==> src/rtl/full_adder4_pkg.sv <==
// Shared constants and a behavioural golden adder for the full_adder4 block.
package full_adder4_pkg;

  // Delivered operand/sum width.
  localparam int WIDTH_DEFAULT = 4;

  // Largest supported operand width; sizes the golden-model arguments.
  localparam int WIDTH_MAX = 32;

  // Golden sum: {carry, sum} = a + b + cin as a (WIDTH_MAX+1)-bit unsigned value.
  // Callers pass zero-extended operands and keep the low WIDTH+1 bits,
  // whose top bit is then the carry-out of a WIDTH-bit add.
  function automatic logic [WIDTH_MAX:0] ref_add(
    input logic [WIDTH_MAX-1:0] a,
    input logic [WIDTH_MAX-1:0] b,
    input logic                 cin
  );
    return (WIDTH_MAX+1)'(a) + (WIDTH_MAX+1)'(b) + (WIDTH_MAX+1)'(cin);
  endfunction

endpackage

==> src/rtl/full_adder_cell.sv <==
// 1-bit full-adder cell; the ripple link of full_adder4.
module full_adder_cell (
  input  logic a,
  input  logic b,
  input  logic cin,
  output logic s,
  output logic cout
);

  assign s    = a ^ b ^ cin;
  assign cout = (a & b) | (a & cin) | (b & cin);

endmodule

==> src/rtl/full_adder4.sv <==
// Registered ripple-carry adder: {cout4, s} = a + b + cin, one cycle latency.
// Optional signed-overflow output ovf is enabled by defining FULL_ADDER4_OVF_EN.
module full_adder4
  import full_adder4_pkg::*;
#(
  parameter int WIDTH = WIDTH_DEFAULT
) (
  input  logic             clk,
  input  logic             rst,
  input  logic             in_valid,
  input  logic [WIDTH-1:0] a,
  input  logic [WIDTH-1:0] b,
  input  logic             cin,
  output logic [WIDTH-1:0] s,
  output logic             cout4,
  output logic             out_valid
`ifdef FULL_ADDER4_OVF_EN
  ,
  output logic             ovf
`endif
);

  // carry[i] is the carry into bit i; carry[WIDTH] is the carry out of the MSB.
  logic [WIDTH:0]   carry;
  logic [WIDTH-1:0] sum_comb;

  logic [WIDTH-1:0] s_q, s_d;
  logic             cout_q, cout_d;
  logic             valid_q, valid_d;

  assign carry[0] = cin;

  generate
    for (genvar gi = 0; gi < WIDTH; gi++) begin : g_cell
      full_adder_cell u_cell (
        .a    (a[gi]),
        .b    (b[gi]),
        .cin  (carry[gi]),
        .s    (sum_comb[gi]),
        .cout (carry[gi+1])
      );
    end
  endgenerate

  // Capture a new result only when operands are valid; otherwise hold, so
  // unknown operands under in_valid=0 never reach the registers.
  always_comb begin
    s_d     = s_q;
    cout_d  = cout_q;
    valid_d = in_valid;
    if (in_valid) begin
      s_d    = sum_comb;
      cout_d = carry[WIDTH];
    end
  end

  // Output registers; reset clears them immediately, independent of clk.
  always_ff @(posedge clk or posedge rst) begin
    if (rst) begin
      s_q     <= '0;
      cout_q  <= 1'b0;
      valid_q <= 1'b0;
    end else begin
      s_q     <= s_d;
      cout_q  <= cout_d;
      valid_q <= valid_d;
    end
  end

  assign s         = s_q;
  assign cout4     = cout_q;
  assign out_valid = valid_q;

`ifdef FULL_ADDER4_OVF_EN
  logic ovf_q, ovf_d;

  // Two's-complement overflow: carry into the MSB differs from carry out of it.
  always_comb begin
    ovf_d = ovf_q;
    if (in_valid) begin
      ovf_d = carry[WIDTH] ^ carry[WIDTH-1];
    end
  end

  // Overflow flag register, same timing and reset as the sum.
  always_ff @(posedge clk or posedge rst) begin
    if (rst) begin
      ovf_q <= 1'b0;
    end else begin
      ovf_q <= ovf_d;
    end
  end

  assign ovf = ovf_q;
`endif

endmodule

==> config.mk <==
export PLATFORM = asap7
export DESIGN_NAME = full_adder4
export DESIGN_NICKNAME = d
export VERILOG_FILES = /design/src/rtl/full_adder4_pkg.sv /design/src/rtl/full_adder_cell.sv /design/src/rtl/full_adder4.sv
export SDC_FILE = /design/constraint.sdc
export NUM_CORES = 1
export LEC_CHECK = 0
export BUFFER_PORTS_ARGS = -buffer_cell BUFx4_ASAP7_75t_R
export CAP_MARGIN = 20
export CORE_AREA = 2.5 2.5 6.6 6.8
export CORNER = TC
export DETAILED_ROUTE_END_ITERATION = 7
export DIE_AREA = 0 0 9.1 9.3
export GPL_ROUTABILITY_DRIVEN = 0
export HOLD_SLACK_MARGIN = 3.0
export SYNTH_ARGS = -nofsm -noshare
export SYNTH_HDL_FRONTEND = slang
export SYNTH_SLANG_ARGS = --single-unit
==> constraint.sdc <==
# times in ps, capacitances in fF
create_clock -name clk -period 310 [get_ports clk]
set_clock_uncertainty 5 [all_clocks]
set_input_delay 31 -clock clk [delete_from_list [all_inputs] [get_ports clk]]
set_output_delay 31 -clock clk [all_outputs]
set_load 5 [all_outputs]
==> flow_metrics.py, run 1 <==
metrics = {
    "grt": {
        "track_usage": 0.01523,
        "grt_pass1_vias": 341,
        "grt_pass1_wl_um": 153,
        "grt_start_max_net_pins": 12,
        "grt_overflow": 0,
    },
    "detailed_routing": {
        "drt_iter0_markers": 5,
        "ant_nets": 0,
        "routed_via_density": 3.410,
        "drc": 0,
        "via_count": 341,
        "drt-total-wl_um": 97,
        "drt-wirelength-per-cell_um": 0.9700,
        "first_pass_iters": 2,
    },
    "timing": {
        "hold_viol": 0,
        "rsz0062_at_grt": "false",
        "finalCritPeriodShare": 0.8341,
        "finalCriticalPeriod_ps": 258.6,
        "slew_viol_final": 0,
        "fin_setup_tns_ps": 0,
        "max_freq_mhz": 3867,
        "setup_viol": 0,
        "slew_headroom": 0.8489,
        "holdWs_ps": 7.414,
        "worstMarginPinSlew_ps": 48.34,
    },
    "synthesis": {
        "synthTopCellsByCount": "INVx1, DFFASRHQNx1, NAND2x1, OA21x2, FAx1",
        "syn_area_per_cell_um2": 0.1147,
        "synthArstFlopShare": 1.000,
        "post-synth-top-count-cell": "INVx1",
        "synth_cell_types": 7,
        "yosys_warnings": 1,
        "synth_ff_type": "DFFASRHQNx1",
        "ys_seq_area_frac": 0.4309,
        "ys_ff_latch": 6,
        "netlist_area_um2": 5.278,
        "syn-instance-count": 46,
        "synth_top_area_cell": "DFFASRHQNx1",
        "synth.area.top_cells": "DFFASRHQNx1, INVx1, FAx1, OA21x2, NAND2x1",
        "yosys.area.top_type_share": 0.4309,
    },
    "cells_and_area": {
        "num-nets-final": 88,
        "fillers": 105,
        "area_growth_pct": 54.97,
        "regArea_um2": 2.274,
        "drive_above_1_share": 0.3571,
        "antenna_cells": 0,
        "multi_input_comb_area_um2": 1.764,
    },
    "worst_setup_path": {
        "rr_worst_depth": 2,
        "cp-end-kind": "flip-flop",
        "worstPathRequired_ps": 322,
        "start_kind": "input port",
        "worstPathArrival_ps": 270,
        "path_class": "in -> reg",
        "cp_max_fo": 1,
    },
    "clocking": {
        "ctsHoldBuffers": 0,
        "cts_sinks": 6,
        "cts.htree.levels": 1,
        "cts_setup_buffers": 0,
        "cts_buffers": 3,
        "clock_latency_ps": 35,
        "clk_pin_slew_ps": 11,
        "cts_tree": "built",
        "root_buffer": "BUFx2",
        "cts_buffer_depth": 2,
        "ctsResizeCount": 0,
    },
    "power": {
        "power_density_nw_per_um2": 8975,
        "p_leak_nw": 4.980,
        "vdd_drop_max_mv": 2.168,
    },
    "floorplanning": {
        "die_h_um": 9.300,
        "ios": 18,
        "start_util": 0.3218,
        "core_area_um2": 16.40,
        "dieArea_um2": 84.63,
        "rows": 15,
        "die_w_um": 9.100,
    },
    "outcome": {
        "outcome": "completed",
    },
    "hold_path": {
        "hold_path.class": "in -> async",
    },
    "place": {
        "io_buffers": 17,
        "dpl.hpwl_um": 97.10,
    },
    "job": {
        "cap_violations": 0,
    },
}
==> metal layers <==
metal / vias up / GRT usage / routed length (µm)
M1: 151 / - / -
M2: 160 / 0.02522 / 33
M3: 20 / 0.02431 / 35
M4: 10 / 0.01241 / 19
M5: 0 / 0.01482 / 9
M6: 0 / 0 / 0
M7: - / 0 / 0
==> cell families (layout without fill, tap and decap cells) <==
logic type | after synthesis | in the layout | synth area share
other | 1 | 6 | 0.008287
DFF | 6 | 6 | 0.4309
and+or+nand+nor | 5 | 5 | 0.08287
adders and majority gates | 4 | 4 | 0.1547
AOI/OAI and AO/OA | 5 | 5 | 0.09669
buffers and inverters | 25 | 44 | 0.2265
==> area by class of cell <==
| cell class | count | area share |
|---|---|---|
| Tap cell | 30 | 0.1070 |
| Sequential cell | 6 | 0.2781 |
| Inverter | 24 | 0.1283 |
| Multi-Input combinational cell | 14 | 0.2157 |
| Timing Repair Buffer | 17 | 0.2121 |
| Tie cell | 6 | 0.03209 |
| Clock buffer | 3 | 0.02674 |
==> flip-flops by register name (all words and copies together), names as in the netlist <==
signal / flops
s: 4
cout4: 1
out_valid: 1
==> through the flow <==
stage	instance area, µm²	power [mW]	worst slack, ps	cells	util
after floorplan	5.497	0.04687	45.96	51	-
after global placement	7.961	0.05719	16.82	97	0.4853
after detailed placement	7.961	0.05737	13.37	97	0.4853
after CTS	8.179	0.07440	49.34	100	0.4987
after global routing	8.179	0.07662	38.57	100	0.4987
final	8.179	0.07341	51.42	100	0.4987
==> final timing paths <==
kind                          start   endpoint  slack, ps
max in group asynchronous       rst       s[0]        281
min in group clk           in_valid  out_valid         10
setup / recovery               b[0]       s[3]         51
hold reg to reg                s[1]       s[1]         66
setup reg to reg               s[0]       s[0]        197
hold / removal                  rst      cout4          7
==> power by group <==
part	internal (mW)	leakage [nW]	switching (mW)
Clock	0.00978	0.205	0.00721
Combinational	0.0149	3.66	0.0165
Sequential	0.0242	1.11	0.000893
==> placed cells by master, fill, tap and decap left out <==
cell type    count
BUFx2            3
BUFx4           17
DFFASRHQNx1      6
FAx1             4
INVx1           24
NAND2x1          5
OA21x2           5
TIEHIx1          6
==> worst max-delay path: stages <==
cell and delay (ps):
BUFx4 19, INVx1 12, FAx1 24, INVx1 17, FAx1 22, INVx1 17
FAx1 23, INVx1 17, FAx1 37, INVx1 14, NAND2x1 14, OA21x2 22
No activity file was read; power rests on OpenSTA's default activity.
==> run 2, diff against run 1 <==
==> constraint.sdc (replaced) <==
# times in ps, capacitances in fF
create_clock -name clk -period 270 [get_ports clk]
set_clock_uncertainty 5 [all_clocks]
set_input_delay 27 -clock clk [delete_from_list [all_inputs] [get_ports clk]]
set_output_delay 27 -clock clk [all_outputs]
set_load 5 [all_outputs]
==> flow_metrics.py, run 2 (synthesis gave the netlist of run 1 again) <==
metrics = {
    "timing": {
        "rsz0062_at_grt": "false",
        "finalCriticalPeriod_ps": 252.8,
        "slew_headroom": 0.8517,
        "max_freq_mhz": 3955,
        "holdWs_ps": 5.850,
        "worstMarginPinSlew_ps": 47.45,
        "setup_viol": 0,
        "hold_viol": 0,
        "slew_viol_final": 0,
        "timing.final.ws_setup_ps": 17.16,
        "finalCritPeriodShare": 0.9365,
        "fin_setup_tns_ps": 0,
    },
    "place": {
        "dpl.cell_count": 97,
        "pre_cts_ws_ps": -19.97,
        "dpl_cell_area_um2": 7.961,
        "io_buffers": 17,
        "dpl.hpwl_um": 92.90,
    },
    "worst_setup_path": {
        "reg2reg_slack_ps": 158,
        "rr_startpoint": "s[3]",
        "crit_top_cell": "INVx1",
        "worstPathArrival_ps": 265,
        "path_cells": "BUFx4 > INVx1 > FAx1 > INVx1 > FAx1 > INVx1 > FAx1 > INVx1 > FAx1 > INVx1 > NAND2x1 > OA21x2",
        "cp-end-kind": "flip-flop",
        "cp-startpoint": "b[0]",
        "critPathMaxStageDelay_ps": 38,
        "cp_max_fo": 1,
        "crit_end": "s[3]",
        "path_class": "in -> reg",
        "slowest_stage": "FAx1",
        "start_kind": "input port",
        "rr_worst_depth": 2,
        "reg2reg_to": "s[3]",
        "worstPathRequired_ps": 282,
    },
    "clocking": {
        "cts_sinks": 6,
        "cts_buffers": 3,
        "root_buffer": "BUFx2",
        "cts_tree": "built",
        "clock_latency_ps": 35,
        "cts_buffer_depth": 2,
        "clk_pin_slew_ps": 11,
        "cts.htree.levels": 1,
    },
    "power": {
        "p_int_uw": 56.20,
        "pwr-share-clk": 0.232,
        "vdd_drop_max_mv": 2.285,
        "power.total_uw": 84.66,
        "switching_share": 0.3361,
        "p_leak_nw": 5.049,
        "netSwitchingPower_uw": 28.45,
        "seq_power_share": 0.339,
        "p_comb_frac": 0.428,
        "power_density_nw_per_um2": 10260,
    },
    "floorplanning": {
        "core_area_um2": 16.40,
        "die_h_um": 9.300,
        "ios": 18,
        "dieArea_um2": 84.63,
        "start_util": 0.3218,
        "rows": 15,
        "die_w_um": 9.100,
    },
    "cells_and_area": {
        "area_growth_pct": 56.35,
        "antenna_cells": 0,
        "final_common_cell": "INVx1",
        "num-nets-final": 89,
        "finalNonFillerCells": 101,
        "layout_common_cells": "INVx1, BUFx4, DFFASRHQNx1, TIEHIx1",
        "largest_register_ffs": 4,
        "drive_above_1_share": 0.3662,
        "utilization": 0.5031,
        "design_area_um2": 8.252,
    },
    "hold_path": {
        "hold_path.class": "in -> reg",
        "hp-start": "in_valid",
    },
    "grt": {
        "track_usage": 0.01574,
        "grt_pass1_wl_um": 155,
        "grt_start_max_net_pins": 12,
        "grt_overflow": 0,
        "grt_pass1_vias": 354,
    },
    "detailed_routing": {
        "first_pass_iters": 1,
        "ant_nets": 0,
        "routed_via_density": 3.604,
        "drt-total-wl_um": 94,
        "via_count": 364,
        "drc": 0,
        "drt-wirelength-per-cell_um": 0.9307,
        "drt_iter0_markers": 0,
    },
    "outcome": {
        "outcome": "completed",
    },
    "job": {
        "cap_violations": 0,
    },
}
-- run 2: changes by cell type in the layout (fill, tap and decap cells not counted) --
cell / delta
BUFx2: +1
-- run 2: layout make-up --
class,count,area (µm²)
flip-flops and latches,6,2.274
repair buffers,18,1.808
fillers,97,8.150
well taps,30,0.8748
multi-input cells,14,1.764
clock buffers,3,0.2187
inverters,24,1.050
tie cells,6,0.2624
-- run 2: power by group through the flow --
stage,sequential (mW),combinational [mW],clock [mW]
2_1_floorplan,0.0291,0.0247,0
3_3_place_gp,0.0291,0.0366,0
3_5_place_dp,0.0292,0.0367,0
4_1_cts,0.0288,0.0369,0.0201
5_1_grt,0.0289,0.0383,0.0209
6_report,0.0287,0.0363,0.0197
-- run 2: worst min path at each step --
stage | endpoint | slack, ps | depth (start not counted)
after global routing | out_valid | 5 | 1
final | out_valid | 6 | 1
after floorplan | out_valid | 12 | 0
after CTS | out_valid | 5 | 1
after global placement | cout4 | 40 | 2
after detailed placement | cout4 | 40 | 2
-- run 2: timing repair --
action	CTS	global route
endpoints found under the hold margin	6	0
hold buffers	1	0
setup endpoints to repair	0	0
setup buffers	0	0
gates resized for setup	0	0
-- run 2: critical path: cells and delay by family --
family / cells / cell delay, ps
AND/OR/NAND/NOR: 1 / 14
adder cells (fa/ha/maj): 4 / 106
AO/OA/AOI/OAI: 1 / 22
buffers and inverters: 6 / 96
-- run 2: layer usage --
metal,global-route usage,routed length [µm]
M7,0,0
M6,0,0
M5,0.01912,10
M4,0.01092,16
M3,0.02395,30
M2,0.02570,36
==> run 3, diff against run 2 <==
--- a/config.mk
+++ b/config.mk
@@ -15,4 +15,6 @@
 export HOLD_SLACK_MARGIN = 3.0
 export SYNTH_ARGS = -nofsm -noshare
 export SYNTH_HDL_FRONTEND = slang
+export SYNTH_HIERARCHICAL = 1
+export SYNTH_MINIMUM_KEEP_SIZE = 0
 export SYNTH_SLANG_ARGS = --single-unit
==> flow_metrics.py, run 3 <==
metrics = {
    "timing": {
        "worstMarginPinSlew_ps": 63.41,
        "slew_viol_final": 0,
        "finalCriticalPeriod_ps": 271.5,
        "timing.final.ws_setup_ps": -1.493,
        "slew_headroom": 0.8018,
        "max_freq_mhz": 3683,
        "rsz0062_at_grt": "true",
        "finalCritPeriodShare": 1.006,
        "setup_viol": 1,
        "hold_viol": 0,
    },
    "worst_setup_path": {
        "worstPathArrival_ps": 284,
        "worstPathRequired_ps": 282,
        "cp_max_fo": 1,
        "cp-startpoint": "cin",
        "path_class": "in -> reg",
        "slowest_stage": "FAx1",
        "rr_startpoint": "s[2]",
        "rr_worst_depth": 2,
        "path_cells": "BUFx12f > FAx1 > INVx3 > FAx1 > INVx3 > FAx1 > INVx3 > FAx1 > INVx3 > INVx2 > NAND2x1 > OA21x2",
        "crit_buf_inv": 6,
        "critPathMaxStageDelay_ps": 61,
        "reg2reg_to": "s[2]",
        "cp-end-kind": "flip-flop",
        "start_kind": "input port",
        "cp_top_family": "adder cells",
        "reg2reg_slack_ps": 158,
    },
    "synthesis": {
        "synth_top_area_cell": "DFFASRHQNx1",
        "syn-instance-count": 42,
        "syn_area_per_cell_um2": 0.1270,
        "ys_seq_area_frac": 0.4262,
        "yosys_warnings": 36,
        "synthArstFlopShare": 1.000,
        "yosys.area.top_type_share": 0.4262,
        "synth_ff_type": "DFFASRHQNx1",
        "post-synth-top-count-cell": "INVx1",
        "synth-simple-area-share": 0.08197,
        "synthAdderAreaFrac": 0.1530,
        "synth_comb_area_leader": "buffers and inverters",
        "synthTopCellsByCount": "INVx1, INVx3, DFFASRHQNx1",
        "synth-compound-area-share": 0.09563,
        "synth.area.top_cells": "DFFASRHQNx1, FAx1, INVx3, INVx1, OA21x2",
        "netlist_area_um2": 5.336,
        "ys_ff_latch": 6,
        "synth_xor_area_frac": 0,
        "synth_cell_types": 8,
    },
    "job": {
        "cap_violations": 0,
    },
    "clocking": {
        "cts_buffers": 3,
        "root_buffer": "BUFx2",
        "clk_pin_slew_ps": 11,
        "cts_buffer_depth": 2,
        "clock_latency_ps": 35,
        "cts.htree.levels": 1,
        "cts_sinks": 6,
        "cts_setup_buffers": 0,
        "cts_tree": "built",
    },
    "detailed_routing": {
        "ant_nets": 0,
        "drc": 0,
        "via_count": 325,
        "drt-total-wl_um": 97,
        "m4_length_um": 20,
        "routed_via_density": 3.351,
        "drt-wirelength-per-cell_um": 1.000,
        "wl_m3_um": 36,
        "first_pass_iters": 3,
        "drt-m2-wl_um": 30,
        "drt_iter0_markers": 5,
    },
    "floorplanning": {
        "core_area_um2": 16.40,
        "rows": 15,
        "start_util": 0.3253,
        "ios": 18,
        "die_h_um": 9.300,
        "die_w_um": 9.100,
        "dieArea_um2": 84.63,
    },
    "hold_path": {
        "hold_path.class": "in -> reg",
        "worstHoldPathCells": 1,
        "hold_end": "out_valid",
        "hp-start": "in_valid",
    },
    "power": {
        "p_leak_nw": 5.773,
        "power_density_nw_per_um2": 10530,
        "power.total_uw": 89.94,
        "vdd_drop_max_mv": 2.522,
    },
    "outcome": {
        "outcome": "complete, but fails checks",
        "violations": "setup timing",
    },
    "cells_and_area": {
        "antenna_cells": 0,
        "drive_above_1_share": 0.5224,
        "layout_common_cells": "BUFx4, INVx1, INVx3, DFFASRHQNx1, TIEHIx1",
        "num-nets-final": 85,
        "multi_input_comb_area_um2": 1.764,
        "largest_register_ffs": 4,
        "final_common_cell": "BUFx4",
        "regArea_um2": 2.274,
        "fillers": 102,
        "area_growth_pct": 60.12,
    },
    "grt": {
        "grt_pass1_vias": 338,
        "grt_pass1_wl_um": 161,
        "grt_overflow": 0,
        "track_usage": 0.01640,
        "grt_start_max_net_pins": 12,
    },
    "place": {
        "pre_cts_ws_ps": -48.66,
        "dpl.hpwl_um": 95.10,
        "io_buffers": 17,
    },
}
## run 3: cell types whose count changed after synthesis, sizes merged
cell,previous run,this run
INV,24,20
## run 3: what timing repair did
| item | in CTS | in global routing |
|---|---|---|
| pin swaps | 4 | 3 |
| endpoints found under the hold margin | 0 | 5 |
| endpoints found under the setup margin | 1 | 1 |
| hold buffers | 0 | 1 |
| gates resized for setup | 7 | 0 |
| cloned | 0 | 0 |
## run 3: layer usage
metal	part of all wire	track usage	vias up
M5	0.10	0.01769	2
M4	0.21	0.01588	9
M1	-	-	145
M7	0	0	-
M6	0	0	0
M3	0.37	0.02431	20
M2	0.31	0.02566	149
## run 3: metrics by stage
stage	hold WS, ps	cells	TNS (ps)	instance area [µm²]	utilization
after CTS	4.004	96	-5.377	8.471	0.5164
final	5.372	97	-1.493	8.544	0.5209
after global routing	3.985	97	-12.33	8.544	0.5209
after floorplan	11.62	47	-13.59	5.555	-
after detailed placement	41.69	93	-54.08	8.019	0.4889
after global placement	40.92	93	-52.34	8.019	0.4889
## run 3: how the worst max path moves through the flow
stage / end / depth (start not counted)
3_5_place_dp: s[3] / 12
6_report: s[3] / 12
2_1_floorplan: s[3] / 11
5_1_grt: s[3] / 12
4_1_cts: s[3] / 12
3_3_place_gp: s[3] / 12
## run 3: logic make-up (layout without fill, tap and decap cells)
group / Yosys count / in the layout
AOI/OAI and AO/OA: 5 / 5
adders and majority gates: 4 / 4
buffers and inverters: 21 / 41
DFF: 6 / 6
other: 1 / 6
and+or+nand+nor: 5 / 5
## run 3: power by group
| group | internal [mW] | total [mW] | switching (mW) |
|---|---|---|---|
| clock | 0.0112 | 0.0197 | 0.00846 |
| combinational | 0.0196 | 0.0415 | 0.0220 |
| sequential | 0.0277 | 0.0287 | 0.000990 |
| total | 0.0585 | 0.0899 | 0.0314 |
## run 3: area by class of cell
cell class | instances | area share
Clock buffer | 3 | 0.02560
Inverter | 20 | 0.1314
Multi-Input combinational cell | 14 | 0.2065
Sequential cell | 6 | 0.2662
Tap cell | 30 | 0.1024
Tie cell | 6 | 0.03072
Timing Repair Buffer | 18 | 0.2372
